`src/rtl/uart_rx.sv`:
```
// 8N1 UART receiver with mid-bit sampling; one-cycle valid/error pulses.
// Define UART_RX_PARITY_EN to receive 8E1 frames and expose parity_err.
module uart_rx #(
    parameter int unsigned SIZE         = 8,
    parameter int unsigned CLKS_PER_BIT = 16
) (
    input  logic            clk,
    input  logic            rst_n,
    input  logic            rx,
    output logic [SIZE-1:0] data_out,
    output logic            rx_valid,
    output logic            rx_busy,
`ifdef UART_RX_PARITY_EN
    output logic            parity_err,
`endif
    output logic            frame_err
);

    localparam int unsigned CW = $clog2(CLKS_PER_BIT);
    localparam int unsigned IW = $clog2(SIZE + 1);
    localparam logic [CW-1:0] HalfCnt = CW'(CLKS_PER_BIT / 2 - 1);
    localparam logic [CW-1:0] LastCnt = CW'(CLKS_PER_BIT - 1);
    localparam logic [IW-1:0] LastIdx = IW'(SIZE - 1);

    typedef enum logic [2:0] {
        StIdle     = 3'd0,
        StStart    = 3'd1,
        StData     = 3'd2,
        StStop     = 3'd3,
`ifdef UART_RX_PARITY_EN
        StParity   = 3'd5,
`endif
        StWaitIdle = 3'd4
    } state_e;

    state_e          state_q, state_d;
    logic            rx_meta_q, rx_s_q;
    logic [CW-1:0]   cnt_q, cnt_d;
    logic [IW-1:0]   idx_q, idx_d;
    logic [SIZE-1:0] shift_q, shift_d;
    logic [SIZE-1:0] data_q, data_d;
    logic            valid_q, valid_d;
    logic            ferr_q, ferr_d;
`ifdef UART_RX_PARITY_EN
    logic            perr_q, perr_d;
    logic            par_bad_q, par_bad_d;
`endif

    always_comb begin
        state_d  = state_q;
        cnt_d    = cnt_q + CW'(1);
        idx_d    = idx_q;
        shift_d  = shift_q;
        data_d   = data_q;
        valid_d  = 1'b0;
        ferr_d   = 1'b0;
`ifdef UART_RX_PARITY_EN
        perr_d    = 1'b0;
        par_bad_d = par_bad_q;
`endif
        case (state_q)
            StIdle: begin
                cnt_d = '0;
`ifdef UART_RX_PARITY_EN
                par_bad_d = 1'b0;
`endif
                if (!rx_s_q) begin
                    state_d = StStart;
                end
            end
            StStart: begin
                if (cnt_q == HalfCnt) begin
                    cnt_d = '0;
                    idx_d = '0;
                    // A start bit that is high again at its midpoint was a glitch.
                    state_d = rx_s_q ? StIdle : StData;
                end
            end
            StData: begin
                if (cnt_q == LastCnt) begin
                    cnt_d   = '0;
                    shift_d = {rx_s_q, shift_q[SIZE-1:1]};
                    if (idx_q == LastIdx) begin
                        idx_d = '0;
`ifdef UART_RX_PARITY_EN
                        state_d = StParity;
`else
                        state_d = StStop;
`endif
                    end else begin
                        idx_d = idx_q + IW'(1);
                    end
                end
            end
`ifdef UART_RX_PARITY_EN
            StParity: begin
                if (cnt_q == LastCnt) begin
                    cnt_d     = '0;
                    par_bad_d = rx_s_q ^ (^shift_q);
                    state_d   = StStop;
                end
            end
`endif
            StStop: begin
                if (cnt_q == LastCnt) begin
                    cnt_d = '0;
                    if (!rx_s_q) begin
                        ferr_d  = 1'b1;
                        state_d = StWaitIdle;
                    end
`ifdef UART_RX_PARITY_EN
                    else if (par_bad_q) begin
                        perr_d  = 1'b1;
                        state_d = StIdle;
                    end
`endif
                    else begin
                        data_d  = shift_q;
                        valid_d = 1'b1;
                        state_d = StIdle;
                    end
                end
            end
            StWaitIdle: begin
                cnt_d = '0;
                if (rx_s_q) begin
                    state_d = StIdle;
                end
            end
            default: begin
                cnt_d   = '0;
                state_d = StIdle;
            end
        endcase
    end

    always_ff @(posedge clk or negedge rst_n) begin
        if (!rst_n) begin
            state_q   <= StIdle;
            rx_meta_q <= 1'b1;
            rx_s_q    <= 1'b1;
            cnt_q     <= '0;
            idx_q     <= '0;
            shift_q   <= '0;
            data_q    <= '0;
            valid_q   <= 1'b0;
            ferr_q    <= 1'b0;
`ifdef UART_RX_PARITY_EN
            perr_q    <= 1'b0;
            par_bad_q <= 1'b0;
`endif
        end else begin
            state_q   <= state_d;
            rx_meta_q <= rx;
            rx_s_q    <= rx_meta_q;
            cnt_q     <= cnt_d;
            idx_q     <= idx_d;
            shift_q   <= shift_d;
            data_q    <= data_d;
            valid_q   <= valid_d;
            ferr_q    <= ferr_d;
`ifdef UART_RX_PARITY_EN
            perr_q    <= perr_d;
            par_bad_q <= par_bad_d;
`endif
        end
    end

    assign data_out  = data_q;
    assign rx_valid  = valid_q;
    assign frame_err = ferr_q;
    assign rx_busy   = (state_q != StIdle);
`ifdef UART_RX_PARITY_EN
    assign parity_err = perr_q;
`endif

endmodule

```
`config.mk`:
```
export PLATFORM = ihp-sg13g2
export DESIGN_NAME = uart_rx
export DESIGN_NICKNAME = d
export VERILOG_FILES = /design/src/rtl/uart_rx.sv
export SDC_FILE = /design/constraint.sdc
export NUM_CORES = 1
export LEC_CHECK = 0
export ABC_AREA = 1
export BUFFER_PORTS_ARGS = -buffer_cell sg13g2_buf_2
export CAP_MARGIN = 20
export CORE_UTILIZATION = 57
export CTS_CLUSTER_DIAMETER = 50
export DETAILED_ROUTE_END_ITERATION = 7
export HOLD_SLACK_MARGIN = 0.03
export PLACE_DENSITY_LB_ADDON = 0.1
export SYNTH_ARGS = -nofsm -noshare
export SYNTH_HDL_FRONTEND = slang
export SYNTH_SLANG_ARGS = --single-unit
```
`constraint.sdc`:
```
create_clock -name clk -period 1.6 [get_ports clk]
set_clock_uncertainty 0.2 [all_clocks]
set_input_delay 0.16 -clock clk [delete_from_list [all_inputs] [get_ports clk]]
set_output_delay 0.16 -clock clk [all_outputs]
set_load 0.01 [all_outputs]
```
==> results of run 1 <==
==> flip-flops by register name (all words and copies together) (netlist names) <==
name       count
data_out       8
shift_q        8
cnt_q          4
idx_q          4
state_q        3
frame_err      1
rx_meta_q      1
rx_s_q         1
rx_valid       1
==> power breakdown <==
group          switching (mW)  internal (mW)  total (mW)
Combinational           0.129         0.0774       0.206
Sequential             0.0342           1.13        1.16
Clock                   0.167          0.112       0.279
==> timing repair <==
| action | in CTS | in global routing |
|---|---|---|
| setup buffers | 0 | 0 |
| endpoints found under the hold margin | 5 | 0 |
| hold buffers | 3 | 0 |
==> layout make-up <==
type                       instances  area, sq um  share of cell area, %
clock buffer                       9         81.6                   3.04
clock inverter                     1         5.44                  0.202
sequential                        31         1520                   56.5
timing repair buffer              25          234                   8.70
multi-input combinational         88          749                   27.9
inverter                          18         99.8                   3.71
==> metrics by stage <==
step | hold WS (ns) | setup WS, ns | cell area, sq um | utilization [%] | cells
after global placement | -0.0128 | 0.374 | 2550 | 65.6 | 159
after floorplan | -0.0164 | 0.504 | 2400 | - | 139
final | 0.0871 | 0.337 | 2690 | 69.1 | 172
after CTS | 0.0909 | 0.341 | 2690 | 69.1 | 172
after detailed placement | -0.00586 | 0.354 | 2550 | 65.6 | 159
after global routing | 0.102 | 0.175 | 2690 | 69.1 | 172
==> kinds of logic after synthesis <==
logic type | after synthesis | share of synthesized area [%]
AO/OA/AOI/OAI | 23 | 8.71
XOR/XNOR | 1 | 0.606
buffers and inverters | 20 | 5.37
flip-flops | 31 | 63.4
multiplexers | 1 | 0.757
AND/OR/NAND/NOR | 63 | 21.2
==> final timing paths <==
| kind | from | cells past startpoint | end | slack (ns) |
|---|---|---|---|---|
| max | cnt_q[0] | 6 | idx_q[1] | 0.34 |
| max in group asynchronous | rst_n | 4 | data_out[1] | 0.50 |
| max reg2reg | cnt_q[0] | 6 | idx_q[1] | 0.34 |
| min in group asynchronous | rst_n | 2 | rx_meta_q | 0.29 |
| min | idx_q[3] | 1 | idx_q[3] | 0.09 |
| min reg2reg | idx_q[3] | 1 | idx_q[3] | 0.09 |
==> cell usage in the layout (no fill, tap or decap), drive strengths merged <==
master,instances
and2,1
nor2,14
nand2b,1
dfrbpq,31
o21ai,18
a21oi,5
mux2,1
buf,31
inv,19
nor3,5
nor2b,2
nand3,5
xnor2,1
dlygate4sd3,3
nand2,35
==> layer usage <==
layer	wire [um]	GRT usage, %	vias to the layer above
Metal5	0	0	-
Metal4	102	0.200	0
Metal3	1500	8.52	21
Metal2	1870	15.0	451
Metal1	-	-	533
==> critical path: cells and delay by family (launching register included) <==
family,cells,cell delay [ns]
simple gates,4,0.47
flops,1,0.21
buf+inv,1,0.16
compound gates,1,0.12
==> cells in the mapped netlist (all sizes together) (2+ instances only) <==
cell / instances / area share [%]
nor3: 5 / 2.2
nand3: 5 / 1.9
dfrbpq: 31 / 63
a21oi: 5 / 1.9
o21ai: 18 / 6.8
inv: 18 / 4.2
buf: 2 / 1.2
nor2b: 2 / 0.76
nor2: 14 / 4.2
nand2: 35 / 11
==> flow_summary.toml, run 1 <==
[outcome]
status = "complete, no violations"

[routing]
drt_iter0_drc = 47
num_vias = 1005
dr.pass1.iters = 4
ant_nets = 0
drc_errors = 0
routed_via_density = 5.84
wire_per_inst_um = 20.2
wirelength_mm = 3.48

[yosys]
synth_area_sq_um = 2400
yosysSeqAreaShare_pct = 63.4
synthFlopType = "dfrbpq_1"
synthCells = 139
synth_fp_nets = 142
syn_area_per_cell_sq_um = 17.2
synth.distinct_cells = 17
ys_ff_latch = 31
ys_warn_count = 1

[floorplanning]
core-area_sq_um = 3890
start_util_pct = 61.6
io_pins = 14
taps = 0
die_w_um = 99.8
rows = 16
fp.dieArea_sq_um = 9970
die_h_um = 99.8

[power]
power.leakage_nw = 88.0
ir_drop_v = 0.0172
powerDensity_nw_per_um2 = 612
total_power_mw = 1.64

[worst_setup_path]
cp-start-kind = "flip-flop"
path_common_cell = "nand2_2"
cp.arrival_ns = 1.19
crit_slowest_cell = "dfrbpq_1"
cp_max_fo = 8
crit_required_ns = 1.53
path_class = "reg -> reg"
path_cells = "nand2_2, nor3_2, nand2_2, buf_1, o21ai_1, nor2_1"
slowest_delay_ns = 0.21
endpoint_kind = "flip-flop"

[sta]
rsz0062_at_grt = "no"
period_minus_slack_ns = 1.26
slew_headroom_pct = 90.8
timing_hold_violations_final = 0
setup_viol = 0
drv_fanout = 0
finalMaxSlewViolations = 0
fmax_mhz = 792
fin_tns_setup_ns = 0
min_period_over_period_pct = 78.9
tightest_slew_ns = 0.232

[clocking]
cts_inserted_buffers = 9
root_buffer = "buf_2"
cts_tree = "built"
cts_buffer_depth = 2
ctsResizeCount = 0
cts_sinks = 31
htreeDepth = 3
insertion_delay_ns = 0.24
path_clk_slew_ns = 0.05

[layout]
nNetsFinal = 176
num_antenna_cells = 0
fillers = 186
syn2layout_area_growth_pct = 12.2
drive_gt1_share_pct = 17.4

[global_route]
grt_max_degree = 9
grt_antenna_before_repair = 0
grt_pass1_vias = 1045
overflow = 0
grt_use_total_pct = 5.71
grt_pass1_wl_mm = 5.85

[run]
drv_cap = 0

[min_path]
hold_path_class = "reg -> reg"

[placement]
place_congestion = 0.453
io_buffers = 13
detailed_place_hpwl_mm = 2.62
Note: power is estimated with default switching activity, not from simulation.
==> inputs of run 2 (changes only) <==
ABC_AREA = 0   (was 1)
CORE_UTILIZATION = 51   (was 57)
clock period = 1.03 ns   (was 1.6 ns; I/O delays follow)
==> flow_summary.toml, run 2 <==
[sta]
drv_fanout = 0
whs_ns = 0.0883
period_minus_slack_ns = 1.13
finalMaxSlewViolations = 0
fmax_mhz = 883
tightest_slew_ns = 0.131
setup_viol = 23
slew_headroom_pct = 94.8
min_period_over_period_pct = 110
rsz0062_at_grt = "yes"
timing_hold_violations_final = 0
setup_ws_ns = -0.103

[yosys]
ys_warn_count = 1
ys_ff_latch = 31
synth.distinct_cells = 26
synth_area_sq_um = 2540
syn_area_per_cell_sq_um = 22.1
synth_fp_nets = 118
post-synth-top-area-cell = "dfrbpq_1"
ys_top_cells_by_area = "dfrbpq_1 (60%), mux2_1 (13%), nor3_1 (2.9%)"
synthTopCellsByCount = "dfrbpq_1 (31), mux2_1 (18), nor3_1 (8)"
synthFlopType = "dfrbpq_1"
synthCells = 115
yosysMostFrequentCell = "dfrbpq_1"
netlist.area_leader.share_pct = 59.7
yosysSeqAreaShare_pct = 59.7

[power]
power.leakage_nw = 119
ir_drop_v = 0.00937
powerDensity_nw_per_um2 = 1040

[layout]
nNetsFinal = 175
drive_gt1_share_pct = 35.6
syn2layout_area_growth_pct = 30.1
num_antenna_cells = 0
final_cell_mix = "dfrbpq_1 (27), buf_2 (21), buf_1 (20)"
layout_commonest_cell = "dfrbpq_1"

[worst_setup_path]
path_common_cell = "buf_8"
crit_required_ns = 0.73
cp.arrival_ns = 0.83
path_cells = "buf_8, buf_8, or3_2, buf_8"
cpLargestDelayFamily = "buffers and inverters"
regToRegStartpoint = "cnt_q[2]"
crit_slowest_cell = "dfrbpq_2"
slowest_delay_ns = 0.21
crit_buf_inv = 3
path_class = "reg -> out"
cp_max_fo = 7
cp-start-kind = "flip-flop"
endpoint_kind = "output pin"
crit_start = "state_q[0]"

[floorplanning]
start_util_pct = 53.3
die_h_um = 106
io_pins = 14
taps = 0
die_w_um = 106
core-area_sq_um = 4770
rows = 18
fp.dieArea_sq_um = 11200

[global_route]
grt_max_degree = 9
grt_use_total_pct = 5.27
grt_antenna_before_repair = 0
grt_pass1_vias = 1072
overflow = 0
grt_pass1_wl_mm = 6.14

[placement]
io_buffers = 13
place_congestion = 0.454
detailed_place_hpwl_mm = 2.65
pre_cts_ws_ns = -0.134

[clocking]
cts_buffer_depth = 2
insertion_delay_ns = 0.21
cts_tree = "built"
path_clk_slew_ns = 0.04
cts_inserted_buffers = 9
htreeDepth = 3
cts_sinks = 31
root_buffer = "buf_4"

[min_path]
hold_path_class = "reg -> reg"
holdCritStartpoint = "idx_q[3]"

[routing]
wirelength_mm = 3.71
dr.pass1.iters = 4
ant_nets = 0
wire_per_inst_um = 21.0
num_vias = 989
drc_errors = 0
routed_via_density = 5.59
drt_iter0_drc = 83

[outcome]
violations = "negative setup slack"
status = "finished with violations"

[run]
drv_cap = 0
run 2: cell type report:
class / instances / area (sq um)
Sequential cell: 31 / 1530
Timing Repair Buffer: 51 / 630
Multi-Input combinational cell: 72 / 929
Clock inverter: 1 / 5.44
Inverter: 7 / 41.7
Fill cell: 203 / 1460
Clock buffer: 15 / 174
run 2: final timing paths:
path                          endpoint  slack [ns]  cells past startpoint
max                            rx_busy       -0.10                      4
min                           idx_q[3]        0.09                      2
max reg2reg                data_out[2]       -0.10                      5
min reg2reg                   idx_q[3]        0.09                      2
max in group asynchronous     idx_q[3]        0.15                      3
min in group asynchronous   shift_q[5]        0.28                      2
run 2: power breakdown:
group          internal [mW]  total (mW)  switching (mW)
Combinational          0.511       0.893           0.382
Clock                  0.387       0.668           0.281
Sequential              1.81        1.86          0.0547
Total                   2.71        3.42           0.718
run 2: per-layer routing:
| layer | global-route usage (%) | routed length (um) | vias to the layer above |
|---|---|---|---|
| Metal5 | 0 | 0 | - |
| Metal4 | 0.443 | 166 | 0 |
| Metal3 | 8.08 | 1550 | 27 |
| Metal2 | 13.3 | 2000 | 412 |
| Metal1 | - | - | 550 |
run 2: per-stage QoR:
stage / power [mW] / std cells / setup TNS (ns) / util [%] / cell area [sq um]
6_report: 3.42 / 177 / -1.82 / 69.3 / 3310
5_1_grt: 3.57 / 177 / -3.05 / 69.3 / 3310
4_1_cts: 3.31 / 177 / -1.82 / 67.4 / 3210
3_5_place_dp: 2.47 / 153 / -2.22 / 59.5 / 2840
3_3_place_gp: 2.45 / 153 / -1.93 / 59.5 / 2840
2_1_floorplan: 2.30 / 115 / -2.26 / - / 2560
run 2: logic make-up after synthesis:
family / share of synthesized area (%)
xor gates and xnor gates: 2.28
and+or+nand+nor: 15.8
muxes: 12.8
DFF: 59.7
buffers and inverters: 5.78
AOI/OAI and AO/OA: 3.57
run 2: worst min-delay path, cell delays in order (launching register included):
cell	delay, ns
dfrbpq_1	0.19
inv_1	0.04
a21oi_1	0.03
run 2: timing repair:
action | CTS | global route
hold endpoints to repair | 6 | 0
setup endpoints to repair | 28 | 25
gates resized for setup | 19 | 13
pin swaps | 9 | 2
setup buffers | 5 | 0
hold buffers | 3 | 0
==> inputs of run 3 (changes only) <==
PLACE_DENSITY = 0.73   (was not set)
PLACE_DENSITY_LB_ADDON = not set   (was 0.1)
==> flow_summary.toml, run 3 (same netlist as run 2, synthesis figures left out) <==
[routing]
drc_errors = 0
metal2Wirelength_mm = 2.57
num_vias = 1097
dr.pass1.iters = 4
dr_wl_metal4_um = 319
routed_via_density = 5.93
wire_per_inst_um = 26.0
drt_iter0_drc = 82
metal3WireLength_mm = 1.93
ant_nets = 0
wirelength_mm = 4.82

[sta]
drv_fanout = 0
period_minus_slack_ns = 1.15
timing_hold_violations_final = 0
tightest_slew_ns = 0.156
finalMaxSlewViolations = 0
setup_ws_ns = -0.120
rsz0062_at_grt = "yes"
setup_viol = 24
slew_headroom_pct = 93.8
min_period_over_period_pct = 112
fmax_mhz = 869

[global_route]
grt_pass1_vias = 1155
grt_max_degree = 9
grt_use_total_pct = 6.24
grt_pass1_wl_mm = 7.24
grt_antenna_before_repair = 0
overflow = 0

[layout]
nNetsFinal = 183
drive_gt1_share_pct = 39.5
multiInputGateArea_sq_um = 947
final_cells = 185
fillers = 199
final_cell_mix = "buf_2 (25), buf_1 (24), dfrbpq_1 (24)"
syn2layout_area_growth_pct = 34.6
layout_commonest_cell = "buf_2"
regArea_sq_um = 1530
num_antenna_cells = 0

[worst_setup_path]
path_cells = "nand2b_2, nor3_2, and2_2, buf_8, mux2_1"
slowest_delay_ns = 0.18
endpoint_kind = "flip-flop"
cp-start-kind = "flip-flop"
cp_max_fo = 8
cp.arrival_ns = 1.05
crit_required_ns = 0.93
cpLargestDelayFamily = "simple AND/OR/NAND/NOR gates"
reg2reg_slack_ns = -0.12
path_class = "reg -> reg"
crit_slowest_cell = "dfrbpq_1"
crit_buf_inv = 1

[clocking]
insertion_delay_ns = 0.21
root_buffer = "buf_4"
htreeDepth = 3
cts_tree = "built"
cts_sinks = 31
cts_buffer_depth = 2
cts_inserted_buffers = 9
path_clk_slew_ns = 0.04

[power]
total_power_mw = 3.63
power.leakage_nw = 113
ir_drop_v = 0.00783
powerDensity_nw_per_um2 = 1060

[floorplanning]
die_w_um = 106
taps = 0
rows = 18
start_util_pct = 53.3
io_pins = 14
die_h_um = 106
core-area_sq_um = 4770
fp.dieArea_sq_um = 11200

[placement]
place_congestion = 0.455
dp.cells = 154
detailed_place_hpwl_mm = 2.93
pre_cts_ws_ns = -0.115
io_buffers = 13

[outcome]
violations = "negative setup slack"
status = "finished with violations"

[min_path]
hold_path_class = "reg -> reg"

[run]
drv_cap = 0
[run 3: cell count changes in the layout (fill, tap and decap cells not counted), sizes merged]
cell | before | now
buf | 63 | 71
[run 3: final timing paths]
check	startpoint	end	cells past startpoint
min reg2reg	idx_q[3]	idx_q[3]	2
max	state_q[2]	data_out[7]	5
min in group asynchronous	rst_n	data_out[5]	2
max in group asynchronous	rst_n	idx_q[2]	3
min	idx_q[3]	idx_q[3]	2
max reg2reg	state_q[2]	data_out[7]	5
[run 3: metrics by stage]
| stage | hold slack, ns | TNS, ns | cell area [sq um] | utilization (%) |
|---|---|---|---|---|
| final | 0.114 | -2.07 | 3420 | 71.8 |
| after global routing | 0.120 | -3.45 | 3420 | 71.8 |
| after CTS | 0.0906 | -1.78 | 3300 | 69.3 |
| after detailed placement | -0.00579 | -1.94 | 2850 | 59.8 |
| after global placement | -0.0139 | -1.37 | 2850 | 59.8 |
| after floorplan | -0.0462 | -2.26 | 2560 | - |
[run 3: area by class of cell]
class	instances	share of cell area [%]
inverters	7	1.11
flip-flops and latches	31	44.8
repair buffers	59	21.2
clock inverters	1	0.159
clock buffers	15	5.09
multi-input cells	72	27.7
[run 3: routing by layer]
metal / track usage (%) / part of all wire [%] / up-vias
Metal1: - / - / 556
Metal2: 16.7 / 53 / 503
Metal3: 8.74 / 40 / 38
Metal4: 0.620 / 6.6 / 0
Metal5: 0 / 0 / -
[run 3: timing repair]
action                                  CTS  global route
endpoints found under the setup margin   24            30
pin swaps                                13             8
hold endpoints to repair                  6             0
hold buffers                              3             0
resized for setup                        23            20
setup buffers                            11             2
[run 3: power by group]
| part | total, mW | switching, mW | internal [mW] |
|---|---|---|---|
| combinational | 1.10 | 0.478 | 0.625 |
| clock | 0.672 | 0.285 | 0.387 |
| sequential | 1.86 | 0.0502 | 1.81 |
[run 3: tightest hold or removal path: stages, from the launching register on]
cell and delay (ns):
dfrbpq_1 0.20, inv_1 0.05, a21oi_2 0.03
